===== config.mk =====
export PLATFORM = asap7
export DESIGN_NAME = ex_issue_stage_flat
export DESIGN_NICKNAME = d
export VERILOG_FILES = /design/src/rtl/ex_issue_stage_pkg.sv /design/src/rtl/ex_issue_stage_if.sv /design/src/rtl/ex_issue_stage_alu_ctrl_dec.sv /design/src/rtl/ex_issue_stage.sv /design/src/flat_wrapper.sv
export SDC_FILE = /design/constraint.sdc
export NUM_CORES = 1
export LEC_CHECK = 0
export BUFFER_PORTS_ARGS = -buffer_cell BUFx2_ASAP7_75t_R
export CORE_MARGIN = 1
export CORE_UTILIZATION = 25
export CORNER = WC
export CTS_CLUSTER_DIAMETER = 40
export DETAILED_ROUTE_END_ITERATION = 8
export GPL_TIMING_DRIVEN = 0
export PLACE_DENSITY = 0.47
export SKIP_CTS_REPAIR_TIMING = 1
export SYNTH_ARGS = -nofsm -noshare
export SYNTH_HDL_FRONTEND = slang
export SYNTH_SLANG_ARGS = --single-unit

===== constraint.sdc =====
# times in ps, capacitances in fF
create_clock -name clk -period 1970 [get_ports clk]
set_clock_uncertainty 10 [all_clocks]
set_input_delay 394 -clock clk [delete_from_list [all_inputs] [get_ports clk]]
set_output_delay 394 -clock clk [all_outputs]
set_load 2 [all_outputs]

===== src/rtl/ex_issue_stage_pkg.sv =====
// ex_issue_stage shared types: ALU control codes, ALUOp and funct3.
// Build option: FORWARDING_EN enables operand forwarding and stall snoop.
package ex_issue_stage_pkg;

  localparam int XLEN    = 32;
  localparam int REGADDR = 5;

  typedef enum logic [3:0] {
    ALU_AND = 4'b0000,
    ALU_OR  = 4'b0001,
    ALU_ADD = 4'b0010,
    ALU_SUB = 4'b0110,
    ALU_SLT = 4'b0111,
    ALU_NOR = 4'b1100
  } alu_ctrl_e;

  typedef enum logic [1:0] {
    ALUOP_MEM = 2'b00,
    ALUOP_BR  = 2'b01,
    ALUOP_R   = 2'b10,
    ALUOP_I   = 2'b11
  } alu_op_e;

  localparam logic [2:0] F3_ADD = 3'b000;
  localparam logic [2:0] F3_SLT = 3'b010;
  localparam logic [2:0] F3_OR  = 3'b110;
  localparam logic [2:0] F3_AND = 3'b111;

endpackage


===== src/rtl/ex_issue_stage_if.sv =====
// ex_issue_stage bus: ID-side capture, forwarding taps, EX-side output.
// Build option: FORWARDING_EN (taps are ignored when undefined).
interface ex_issue_stage_if #(
  parameter int XLEN    = 32,
  parameter int REGADDR = 5
);
  logic               InValid;
  logic               InReady;
  logic [XLEN-1:0]    Rs1Data;
  logic [XLEN-1:0]    Rs2Data;
  logic [XLEN-1:0]    Imm;
  logic [REGADDR-1:0] Rs1;
  logic [REGADDR-1:0] Rs2;
  logic [REGADDR-1:0] Rd;
  logic               ALUSrc;
  logic [1:0]         ALUOp;
  logic [2:0]         Funct3;
  logic               Funct7b5;
  logic               Flush;
  logic               ExMemRegWrite;
  logic [REGADDR-1:0] ExMemRd;
  logic [XLEN-1:0]    ExMemData;
  logic               MemWbRegWrite;
  logic [REGADDR-1:0] MemWbRd;
  logic [XLEN-1:0]    MemWbData;
  logic               OutValid;
  logic               OutReady;
  logic [XLEN-1:0]    A;
  logic [XLEN-1:0]    B;
  logic [3:0]         ALUCtrl;
  logic [REGADDR-1:0] OutRd;
  logic               Illegal;

  modport slave (
    input  InValid, Rs1Data, Rs2Data, Imm,
    input  Rs1, Rs2, Rd, ALUSrc, ALUOp,
    input  Funct3, Funct7b5, Flush,
    input  ExMemRegWrite, ExMemRd, ExMemData,
    input  MemWbRegWrite, MemWbRd, MemWbData,
    input  OutReady,
    output InReady, OutValid, A, B,
    output ALUCtrl, OutRd, Illegal
  );

  modport master (
    output InValid, Rs1Data, Rs2Data, Imm,
    output Rs1, Rs2, Rd, ALUSrc, ALUOp,
    output Funct3, Funct7b5, Flush,
    output ExMemRegWrite, ExMemRd, ExMemData,
    output MemWbRegWrite, MemWbRd, MemWbData,
    output OutReady,
    input  InReady, OutValid, A, B,
    input  ALUCtrl, OutRd, Illegal
  );
endinterface


===== src/rtl/ex_issue_stage_alu_ctrl_dec.sv =====
// ALUOp/funct3/funct7b5 -> 4-bit ALU control decoder.
// Unsupported funct3 under R/I ops decode as ADD with illegal flagged.
module alu_ctrl_dec
  import ex_issue_stage_pkg::*;
(
  input  logic [1:0] alu_op_i,
  input  logic [2:0] funct3_i,
  input  logic       funct7b5_i,
  output logic [3:0] alu_ctrl_o,
  output logic       illegal_o
);

  // decode ALU control from op class, then funct fields
  always_comb begin
    alu_ctrl_o = ALU_ADD;
    illegal_o  = 1'b0;
    unique case (1'b1)
      (alu_op_i == ALUOP_MEM): alu_ctrl_o = ALU_ADD;
      (alu_op_i == ALUOP_BR):  alu_ctrl_o = ALU_SUB;
      alu_op_i[1]: begin
        unique case (funct3_i)
          F3_ADD: begin
            if ((alu_op_i == ALUOP_R) && funct7b5_i)
              alu_ctrl_o = ALU_SUB;
            else
              alu_ctrl_o = ALU_ADD;
          end
          F3_AND: alu_ctrl_o = ALU_AND;
          F3_OR:  alu_ctrl_o = ALU_OR;
          F3_SLT: alu_ctrl_o = ALU_SLT;
          default: begin
            alu_ctrl_o = ALU_ADD;
            illegal_o  = 1'b1;
          end
        endcase
      end
      default: ;
    endcase
  end

endmodule


===== src/rtl/ex_issue_stage.sv =====
// ID/EX register feeding the ALU: decode, operand select, handshake.
// Build option: FORWARDING_EN adds EX/MEM+MEM/WB forwarding and snoop.
module ex_issue_stage
  import ex_issue_stage_pkg::*;
#(
  parameter int XLEN    = 32,
  parameter int REGADDR = 5
)(
  input logic              clk,
  input logic              reset,
  ex_issue_stage_if.slave  io
);

  logic               valid_q, valid_d;
  logic [XLEN-1:0]    a_q, a_d;
  logic [XLEN-1:0]    rs2v_q, rs2v_d;
  logic [XLEN-1:0]    imm_q, imm_d;
  logic               src_q, src_d;
  logic [REGADDR-1:0] rs1_q, rs1_d;
  logic [REGADDR-1:0] rs2_q, rs2_d;
  logic [REGADDR-1:0] rd_q, rd_d;
  logic [3:0]         ctrl_q, ctrl_d;
  logic               ill_q, ill_d;

  logic [3:0]         dec_ctrl;
  logic               dec_ill;
  logic [XLEN-1:0]    rs1_val;
  logic [XLEN-1:0]    rs2_val;
  logic               take;
  logic               stall;

  function automatic logic hit(
    input logic               we,
    input logic [REGADDR-1:0] rd,
    input logic [REGADDR-1:0] rs
  );
    return we && (rd == rs) && (rs != '0);
  endfunction

  alu_ctrl_dec u_dec (
    .alu_op_i   (io.ALUOp),
    .funct3_i   (io.Funct3),
    .funct7b5_i (io.Funct7b5),
    .alu_ctrl_o (dec_ctrl),
    .illegal_o  (dec_ill)
  );

  assign io.InReady  = !valid_q || io.OutReady;
  assign take        = io.InValid && io.InReady;
  assign stall       = valid_q && !io.OutReady;

  assign io.OutValid = valid_q;
  assign io.A        = a_q;
  assign io.B        = src_q ? imm_q : rs2v_q;
  assign io.ALUCtrl  = ctrl_q;
  assign io.OutRd    = rd_q;
  assign io.Illegal  = ill_q;

`ifdef FORWARDING_EN
  // source operands: EX/MEM beats MEM/WB beats regfile, x0 reads 0
  always_comb begin
    rs1_val = '0;
    rs2_val = '0;
    if (io.Rs1 != '0) begin
      if (hit(io.ExMemRegWrite, io.ExMemRd, io.Rs1))
        rs1_val = io.ExMemData;
      else if (hit(io.MemWbRegWrite, io.MemWbRd, io.Rs1))
        rs1_val = io.MemWbData;
      else
        rs1_val = io.Rs1Data;
    end
    if (io.Rs2 != '0) begin
      if (hit(io.ExMemRegWrite, io.ExMemRd, io.Rs2))
        rs2_val = io.ExMemData;
      else if (hit(io.MemWbRegWrite, io.MemWbRd, io.Rs2))
        rs2_val = io.MemWbData;
      else
        rs2_val = io.Rs2Data;
    end
  end
`else
  // source operands straight from the regfile, x0 reads 0
  always_comb begin
    rs1_val = '0;
    rs2_val = '0;
    if (io.Rs1 != '0) rs1_val = io.Rs1Data;
    if (io.Rs2 != '0) rs2_val = io.Rs2Data;
  end

  logic unused_fwd;
  assign unused_fwd = ^{io.ExMemRegWrite, io.ExMemRd,
                        io.ExMemData, io.MemWbRegWrite,
                        io.MemWbRd, io.MemWbData,
                        rs1_q, rs2_q};
`endif

  // next state: capture, snoop while stalled, flush kills
  always_comb begin
    valid_d = valid_q;
    a_d     = a_q;
    rs2v_d  = rs2v_q;
    imm_d   = imm_q;
    src_d   = src_q;
    rs1_d   = rs1_q;
    rs2_d   = rs2_q;
    rd_d    = rd_q;
    ctrl_d  = ctrl_q;
    ill_d   = ill_q;

    if (take && !io.Flush) begin
      a_d    = rs1_val;
      rs2v_d = rs2_val;
      imm_d  = io.Imm;
      src_d  = io.ALUSrc;
      rs1_d  = io.Rs1;
      rs2_d  = io.Rs2;
      rd_d   = io.Rd;
      ctrl_d = dec_ctrl;
      ill_d  = dec_ill;
    end
`ifdef FORWARDING_EN
    else if (stall) begin
      if (hit(io.MemWbRegWrite, io.MemWbRd, rs1_q))
        a_d = io.MemWbData;
      if (hit(io.MemWbRegWrite, io.MemWbRd, rs2_q))
        rs2v_d = io.MemWbData;
    end
`endif

    if (io.Flush)
      valid_d = 1'b0;
    else if (take)
      valid_d = 1'b1;
    else if (io.OutReady)
      valid_d = 1'b0;
  end

  // pipeline register with async reset to an idle ADD
  always_ff @(posedge clk or posedge reset) begin
    if (reset) begin
      valid_q <= 1'b0;
      a_q     <= '0;
      rs2v_q  <= '0;
      imm_q   <= '0;
      src_q   <= 1'b0;
      rs1_q   <= '0;
      rs2_q   <= '0;
      rd_q    <= '0;
      ctrl_q  <= ALU_ADD;
      ill_q   <= 1'b0;
    end else begin
      valid_q <= valid_d;
      a_q     <= a_d;
      rs2v_q  <= rs2v_d;
      imm_q   <= imm_d;
      src_q   <= src_d;
      rs1_q   <= rs1_d;
      rs2_q   <= rs2_d;
      rd_q    <= rd_d;
      ctrl_q  <= ctrl_d;
      ill_q   <= ill_d;
    end
  end

endmodule


===== src/flat_wrapper.sv =====
// flat-port wrapper written by rule: the top's interface ports become plain ports
module ex_issue_stage_flat import ex_issue_stage_pkg::*;
#(
  parameter int XLEN    = 32,
  parameter int REGADDR = 5
)
  (clk, reset, io_InValid, io_Rs1Data, io_Rs2Data, io_Imm, io_Rs1, io_Rs2, io_Rd, io_ALUSrc, io_ALUOp, io_Funct3, io_Funct7b5, io_Flush, io_ExMemRegWrite, io_ExMemRd, io_ExMemData, io_MemWbRegWrite, io_MemWbRd, io_MemWbData, io_OutReady, io_InReady, io_OutValid, io_A, io_B, io_ALUCtrl, io_OutRd, io_Illegal);
  ex_issue_stage_if #(.XLEN(XLEN), .REGADDR(REGADDR)) io_i ();
  input logic clk;
  input logic reset;
  input wire logic [$bits(io_i.InValid)-1:0] io_InValid;
  input wire logic [$bits(io_i.Rs1Data)-1:0] io_Rs1Data;
  input wire logic [$bits(io_i.Rs2Data)-1:0] io_Rs2Data;
  input wire logic [$bits(io_i.Imm)-1:0] io_Imm;
  input wire logic [$bits(io_i.Rs1)-1:0] io_Rs1;
  input wire logic [$bits(io_i.Rs2)-1:0] io_Rs2;
  input wire logic [$bits(io_i.Rd)-1:0] io_Rd;
  input wire logic [$bits(io_i.ALUSrc)-1:0] io_ALUSrc;
  input wire logic [$bits(io_i.ALUOp)-1:0] io_ALUOp;
  input wire logic [$bits(io_i.Funct3)-1:0] io_Funct3;
  input wire logic [$bits(io_i.Funct7b5)-1:0] io_Funct7b5;
  input wire logic [$bits(io_i.Flush)-1:0] io_Flush;
  input wire logic [$bits(io_i.ExMemRegWrite)-1:0] io_ExMemRegWrite;
  input wire logic [$bits(io_i.ExMemRd)-1:0] io_ExMemRd;
  input wire logic [$bits(io_i.ExMemData)-1:0] io_ExMemData;
  input wire logic [$bits(io_i.MemWbRegWrite)-1:0] io_MemWbRegWrite;
  input wire logic [$bits(io_i.MemWbRd)-1:0] io_MemWbRd;
  input wire logic [$bits(io_i.MemWbData)-1:0] io_MemWbData;
  input wire logic [$bits(io_i.OutReady)-1:0] io_OutReady;
  output wire logic [$bits(io_i.InReady)-1:0] io_InReady;
  output wire logic [$bits(io_i.OutValid)-1:0] io_OutValid;
  output wire logic [$bits(io_i.A)-1:0] io_A;
  output wire logic [$bits(io_i.B)-1:0] io_B;
  output wire logic [$bits(io_i.ALUCtrl)-1:0] io_ALUCtrl;
  output wire logic [$bits(io_i.OutRd)-1:0] io_OutRd;
  output wire logic [$bits(io_i.Illegal)-1:0] io_Illegal;
  assign io_i.InValid = io_InValid;
  assign io_i.Rs1Data = io_Rs1Data;
  assign io_i.Rs2Data = io_Rs2Data;
  assign io_i.Imm = io_Imm;
  assign io_i.Rs1 = io_Rs1;
  assign io_i.Rs2 = io_Rs2;
  assign io_i.Rd = io_Rd;
  assign io_i.ALUSrc = io_ALUSrc;
  assign io_i.ALUOp = io_ALUOp;
  assign io_i.Funct3 = io_Funct3;
  assign io_i.Funct7b5 = io_Funct7b5;
  assign io_i.Flush = io_Flush;
  assign io_i.ExMemRegWrite = io_ExMemRegWrite;
  assign io_i.ExMemRd = io_ExMemRd;
  assign io_i.ExMemData = io_ExMemData;
  assign io_i.MemWbRegWrite = io_MemWbRegWrite;
  assign io_i.MemWbRd = io_MemWbRd;
  assign io_i.MemWbData = io_MemWbData;
  assign io_i.OutReady = io_OutReady;
  assign io_InReady = io_i.InReady;
  assign io_OutValid = io_i.OutValid;
  assign io_A = io_i.A;
  assign io_B = io_i.B;
  assign io_ALUCtrl = io_i.ALUCtrl;
  assign io_OutRd = io_i.OutRd;
  assign io_Illegal = io_i.Illegal;
  ex_issue_stage #(.XLEN(XLEN), .REGADDR(REGADDR)) u_core (.clk(clk), .reset(reset), .io(io_i));
endmodule

==> results.py, run 1 <==
metrics = {
    "power": {
        "p_leak_nw": 939,
        "ir_drop_mv": 0.314,
        "p_total_w": 0.000128,
        "power.density_cell_area_mw_per_mm2": 1260,
    },
    "routing": {
        "final_antenna_net_count": 0,
        "detail_route.wirelength.m2_um": 831,
        "drt_pass1_iterations": 3,
        "m3WireLength_um": 845,
        "wl_per_cell_um": 2.07,
        "remaining_drc_errors": 0,
        "detailedRoute.firstIterationViolations": 100,
        "vias": 5760,
        "viasPerCell": 5.79,
        "wl_m4_um": 271,
        "totalWireLength_um": 2060,
    },
    "logic_synthesis": {
        "netlist_instances": 546,
        "synthMostInstantiatedCell": "INVx1",
        "yosysTopAreaCellShare_pct": 53.9,
        "synth-seq-cells": 107,
        "synth_cell_types": 21,
        "synth_top_cell_by_area": "DFFASRHQNx1",
        "synth_ff_type": "DFFASRHQNx1",
        "synth.cell_area_um2": 75.2,
        "yosysWarningCount": 1,
        "netlist_top_cells_area": "DFFASRHQNx1, OA21x2, AO21x1, AND3x1, INVx1",
        "yosysSeqAreaShare_pct": 53.9,
        "synthesis.area_per_instance_um2": 0.138,
        "leading_cell_types_by_count_after_synthesis": "INVx1, DFFASRHQNx1, OA21x2, AO21x1, AND3x1",
        "postSynth.asyncResetShare_pct": 100,
    },
    "run": {
        "max-cap-violations": 0,
    },
    "grt": {
        "grt_pass1_wl_um": 3080,
        "grt_start_max_net_pins": 39,
        "groute.usage.overall_pct": 6.80,
        "grt_overflow": 0,
        "first_global_vias": 5668,
    },
    "sta": {
        "final-setup-viol-count": 0,
        "maxClockFrequency_mhz": 1110,
        "post_route_fraction_of_the_period_consumed_by_the_critical_path_pct": 45.7,
        "timing_worst_slew_pin_value_ps": 98.5,
        "timing.slew.headroom_pct": 69.2,
        "fin_tns_setup_ps": 0,
        "drv_slew": 0,
        "finalCriticalPeriod_ps": 900,
        "final-hold-violation-count": 0,
        "hold-worst-slack_ps": 73.6,
        "setup_repair_after_global_routing_missed_its_margin": "no",
    },
    "floorplanning": {
        "floorplan.initialDensity_pct": 25.6,
        "die_height_um": 19.3,
        "design.portCount": 275,
        "core_area_um2": 294,
        "die-width_um": 19.3,
        "die_area_um2": 374,
        "core.rowCount": 63,
    },
    "critical_path": {
        "path_delay_family": "buffers and inverters",
        "reg2reg_from": "u_core.io.OutValid$_DFFE_PP0P_",
        "critPathCapture": "io_InReady",
        "cpMaxStageDelayCell": "BUFx2",
        "reg2reg_to": "u_core.src_q$_DFFE_PP0P_",
        "timing.critical_path.fanout_max": 3,
        "worstPathBufferInverterCount": 3,
        "setup.reg_to_reg.worst_slack_ps": 1584,
        "critical_path.startpoint": "io_OutReady",
        "cp_num_cells": 4,
        "worstSetupStartpointType": "input pin",
        "criticalPathCategory": "input pin to output port",
        "crit_path_capture_type": "output port",
        "timing.critical_path.required_ps": 1566,
        "path_common_cell": "BUFx2",
        "slowest_delay_ps": 34,
        "r2r.worst_path.cells": 6,
        "timing.critical_path.cells": "BUFx2 -> NOR2x1 -> INVx1 -> BUFx2",
        "timing.critical_path.arrival_ps": 496,
    },
    "clocking": {
        "cts_htree_levels": 3,
        "clkLatencyLatePin_ps": 100,
        "ctsRootBufferMaster": "BUFx4",
        "tritoncts": "built",
        "worst_setup_hold_path_clk_slew_ps": 51,
        "cts_made_buffers": 9,
        "clkSinkCount": 107,
        "cts-root-to-sink-buffers": 2,
    },
    "place": {
        "globalplace.congestion": 0.531,
        "detailedPlacementHpwl_um": 1570,
        "dp_cells": 978,
        "io_buffer_count": 197,
    },
    "outcome": {
        "status": "complete, no violations",
    },
    "layout": {
        "stdcell_count": 994,
        "postLayoutCoreUtil_pct": 34.4,
        "diodes_inserted": 0,
        "drive_above_1_share_pct": 42.2,
        "multiInputGateArea_um2": 26.3,
        "layout.filler_cells": 1586,
        "sequential_cell_area_um2": 40.6,
        "fin_nets": 1062,
        "layout_area_growth_over_synthesis_pct": 34.4,
    },
    "worst_hold_path": {
        "holdCritPathClass": "flip-flop to flip-flop",
    },
}
[sequential cells by signal, summed over array words and instances, names as in the netlist]
name	cells
u_core.imm_q	32
u_core.io.ALUCtrl	3
u_core.rs2v_q	32
u_core.io.OutRd	5
u_core.io.Illegal	1
u_core.src_q	1
u_core.io.OutValid	1
u_core.io.A	32
[layout by cell type (no fill, tap or decap), drive strengths merged]
master	instances
AO221	1
OA21	72
NOR2	2
AND4	2
OA211	2
AO21	67
DFFASRHQN	107
TIEHI	107
OR3	1
OR5	2
NAND2	33
CKINVDC	2
AND3	65
AOI21	1
AND2	1
BUF	247
TIELO	1
OR2	37
INV	118
[worst register-to-register path: cells and delay by family, from the launching register on]
family                 cells  stage delay [ps]
and+or+nand+nor            3              119
DFF                        1              109
buffers and inverters      2               88
AOI/OAI and AO/OA          1               35
[per-layer routing]
| layer | vias to the layer above | share of wire [%] | global-route usage (%) |
|---|---|---|---|
| M1 | 2237 | - | - |
| M2 | 3072 | 40 | 15.2 |
| M3 | 344 | 41 | 11.9 |
| M4 | 103 | 13 | 4.14 |
| M5 | 4 | 5.4 | 2.58 |
| M6 | 0 | 0 | 0 |
| M7 | - | 0 | 0 |
[stage by stage]
stage	area (um2)	setup WS [ps]
after CTS	101	1071
after detailed placement	98.9	1072
after global routing	101	1067
final	101	1070
after floorplan	79.9	914
after global placement	97.9	661
[area by class of cell]
type	count	share of cell area, %
plain buffers	37	3.27
clock buffers	10	1.11
clock inverters	6	1.08
inverters	114	4.97
multi-input cells	286	26.0
flip-flops and latches	107	40.1
well taps	126	3.63
tie cells	108	4.67
repair buffers	200	15.2
[worst min-delay path by stage]
stage                                      from                          endpoint  slack [ps]  depth (start not counted)
2_1_floorplan  u_core.io.ALUCtrl[1]$_DFFE_PP1P_  u_core.io.ALUCtrl[1]$_DFFE_PP1P_          71                          1
3_3_place_gp   u_core.io.ALUCtrl[1]$_DFFE_PP1P_  u_core.io.ALUCtrl[1]$_DFFE_PP1P_          73                          1
3_5_place_dp   u_core.io.ALUCtrl[1]$_DFFE_PP1P_  u_core.io.ALUCtrl[1]$_DFFE_PP1P_          75                          1
4_1_cts        u_core.io.ALUCtrl[1]$_DFFE_PP1P_  u_core.io.ALUCtrl[1]$_DFFE_PP1P_          74                          1
5_1_grt        u_core.io.ALUCtrl[1]$_DFFE_PP1P_  u_core.io.ALUCtrl[1]$_DFFE_PP1P_          77                          1
6_report       u_core.io.ALUCtrl[1]$_DFFE_PP1P_  u_core.io.ALUCtrl[1]$_DFFE_PP1P_          74                          1
[cells by family (layout without fill, tap and decap cells)]
| kind of cell | Yosys count | in the layout | share of synthesized area (%) |
|---|---|---|---|
| DFF | 107 | 107 | 53.9 |
| and+or+nand+nor | 143 | 143 | 16.7 |
| AOI/OAI and AO/OA | 143 | 143 | 18.2 |
| buffers and inverters | 151 | 367 | 11.0 |
| other | 2 | 108 | 0.116 |
[report_power, final]
| part | switching (W) | total (W) | internal, W |
|---|---|---|---|
| Sequential | 0.00000311 | 0.0000548 | 0.0000514 |
| Clock | 0.0000189 | 0.0000289 | 0.0000100 |
| Combinational | 0.0000213 | 0.0000440 | 0.0000220 |
| Total | 0.0000433 | 0.000128 | 0.0000834 |
Note: power is estimated with default switching activity, not from simulation.
==> run 2, diff against run 1 <==
--- a/config.mk
+++ b/config.mk
@@ -12,7 +12,7 @@
 export CTS_CLUSTER_DIAMETER = 40
 export DETAILED_ROUTE_END_ITERATION = 8
 export GPL_TIMING_DRIVEN = 0
-export PLACE_DENSITY = 0.47
+export PLACE_DENSITY = 0.49
 export SKIP_CTS_REPAIR_TIMING = 1
 export SYNTH_ARGS = -nofsm -noshare
 export SYNTH_HDL_FRONTEND = slang
==> constraint.sdc (replaced) <==
# times in ps, capacitances in fF
create_clock -name clk -period 790 [get_ports clk]
set_clock_uncertainty 10 [all_clocks]
set_input_delay 158 -clock clk [delete_from_list [all_inputs] [get_ports clk]]
set_output_delay 158 -clock clk [all_outputs]
set_load 2 [all_outputs]
==> run 2 against run 1 <==
Effect of this change:
- hold slack got worse by 17 ps
- die area unchanged
- sequential share of layout area increased by 0.13 points
- flip-flop and latch count unchanged
- combinational power increased by 150%
- setup slack got worse by 890 ps
- via count increased by 1.3%
- core utilization decreased by 0.11 points
- non-clock buffer count decreased by 1
- critical path depth increased by 1
- global-route usage increased by 0.056 points
- critical endpoint is now io_B[18]
- largest power group unchanged
==> results.py, run 2 (synthesis gave the netlist of run 1 again) <==
metrics = {
    "power": {
        "ir_drop_mv": 0.740,
        "power.density_cell_area_mw_per_mm2": 3130,
        "p_leak_nw": 937,
    },
    "layout": {
        "layout_area_growth_over_synthesis_pct": 34.0,
        "layout.filler_cells": 1583,
        "drive_above_1_share_pct": 42.1,
        "final_cell_mix": "BUFx2, INVx1, DFFASRHQNx1, TIEHIx1, OA21x2",
        "most_common_library_cell_in_the_layout_ignoring_fill_and_taps": "BUFx2",
        "stdcell_count": 993,
        "diodes_inserted": 0,
        "fin_nets": 1061,
    },
    "routing": {
        "wl_per_cell_um": 2.09,
        "vias": 5832,
        "remaining_drc_errors": 0,
        "final_antenna_net_count": 0,
        "drt_pass1_iterations": 2,
        "totalWireLength_um": 2080,
        "viasPerCell": 5.87,
        "detailedRoute.firstIterationViolations": 72,
    },
    "sta": {
        "fin_tns_setup_ps": 0,
        "timing.slew.headroom_pct": 69.9,
        "post_route_fraction_of_the_period_consumed_by_the_critical_path_pct": 77.2,
        "final-hold-violation-count": 0,
        "drv_slew": 0,
        "timing_worst_slew_pin_value_ps": 96.4,
        "finalCriticalPeriod_ps": 610,
        "final-setup-viol-count": 0,
        "maxClockFrequency_mhz": 1640,
        "setup_repair_after_global_routing_missed_its_margin": "no",
    },
    "grt": {
        "grt_overflow": 0,
        "grt_start_max_net_pins": 44,
        "groute.usage.overall_pct": 6.85,
        "first_global_vias": 5730,
        "grt_pass1_wl_um": 3110,
    },
    "floorplanning": {
        "die_height_um": 19.3,
        "design.portCount": 275,
        "core_area_um2": 294,
        "die_area_um2": 374,
        "core.rowCount": 63,
        "floorplan.initialDensity_pct": 25.6,
        "die-width_um": 19.3,
    },
    "clocking": {
        "cts-root-to-sink-buffers": 2,
        "worst_setup_hold_path_clk_slew_ps": 52,
        "cts_htree_levels": 3,
        "ctsRootBufferMaster": "BUFx4",
        "tritoncts": "built",
        "clkSinkCount": 107,
        "cts_made_buffers": 9,
        "clkLatencyLatePin_ps": 99,
    },
    "critical_path": {
        "reg2reg_from": "u_core.io.OutValid$_DFFE_PP0P_",
        "worstSetupStartpointType": "flip-flop",
        "timing.critical_path.required_ps": 622,
        "crit_path_capture_type": "output port",
        "timing.critical_path.fanout_max": 10,
        "critical_path.startpoint": "u_core.src_q$_DFFE_PP0P_",
        "timing.critical_path.arrival_ps": 442,
        "criticalPathCategory": "flip-flop to output port",
    },
    "worst_hold_path": {
        "holdCritPathClass": "input pin to asynchronous set/reset pin",
    },
    "place": {
        "detailedPlacementHpwl_um": 1550,
        "io_buffer_count": 197,
        "dp_cells": 977,
        "globalplace.congestion": 0.537,
    },
    "outcome": {
        "status": "complete, no violations",
    },
    "run": {
        "max-cap-violations": 0,
    },
}
run 2: through the flow:
step,instance area [um2],total power [W],utilization [%],hold slack [ps],setup slack (ps)
after floorplan,79.9,0.000212,-,71.1,295
after global placement,97.9,0.000249,33.3,73.3,144
after detailed placement,98.9,0.000249,33.6,75.5,286
after CTS,101,0.000320,34.3,55.7,167
after global routing,101,0.000329,34.3,47.2,149
final,101,0.000315,34.3,56.1,180
run 2: cell type report:
| type | count | area (um2) | share of cell area (%) |
|---|---|---|---|
| Timing Repair Buffer | 199 | 15.2 | 15.1 |
| Multi-Input combinational cell | 286 | 26.3 | 26.1 |
| Clock inverter | 4 | 0.583 | 0.579 |
| Inverter | 114 | 5.04 | 5.00 |
| Tie cell | 108 | 4.72 | 4.69 |
| Sequential cell | 107 | 40.6 | 40.2 |
| Buffer | 37 | 3.31 | 3.28 |
| Tap cell | 126 | 3.67 | 3.64 |
| Clock buffer | 12 | 1.37 | 1.36 |
run 2: power by group:
group          internal, W  total [W]  leakage [nW]  switching [W]
Combinational    0.0000549   0.000108           648      0.0000529
Sequential        0.000128   0.000136           260     0.00000784
Clock            0.0000270  0.0000706          29.5      0.0000436
run 2: metal layers:
layer | up-vias | wire, um | GRT usage (%)
M1 | 2235 | - | -
M2 | 3151 | 852 | 15.4
M3 | 340 | 839 | 11.9
M4 | 104 | 257 | 3.90
M5 | 2 | 129 | 2.88
M6 | 0 | 0 | 0
M7 | - | 0 | 0
run 2: worst paths after layout:
kind / endpoint / slack (ps) / cells after the start
setup / recovery: io_B[18] / 180 / 5
hold / removal: u_core.io.A[9]$_DFFE_PP0P_ / 56 / 2
setup reg to reg: u_core.src_q$_DFFE_PP0P_ / 404 / 6
hold reg to reg: u_core.io.ALUCtrl[1]$_DFFE_PP1P_ / 74 / 1
max in group asynchronous: u_core.io.ALUCtrl[1]$_DFFE_PP1P_ / 585 / 3
min in group clk: u_core.io.OutValid$_DFFE_PP0P_ / 74 / 3
run 2: critical path: stages (launching register included):
cell	delay [ps]
DFFASRHQNx1	99
BUFx2	62
BUFx2	71
NAND2x1	40
OA21x2	37
BUFx2	31
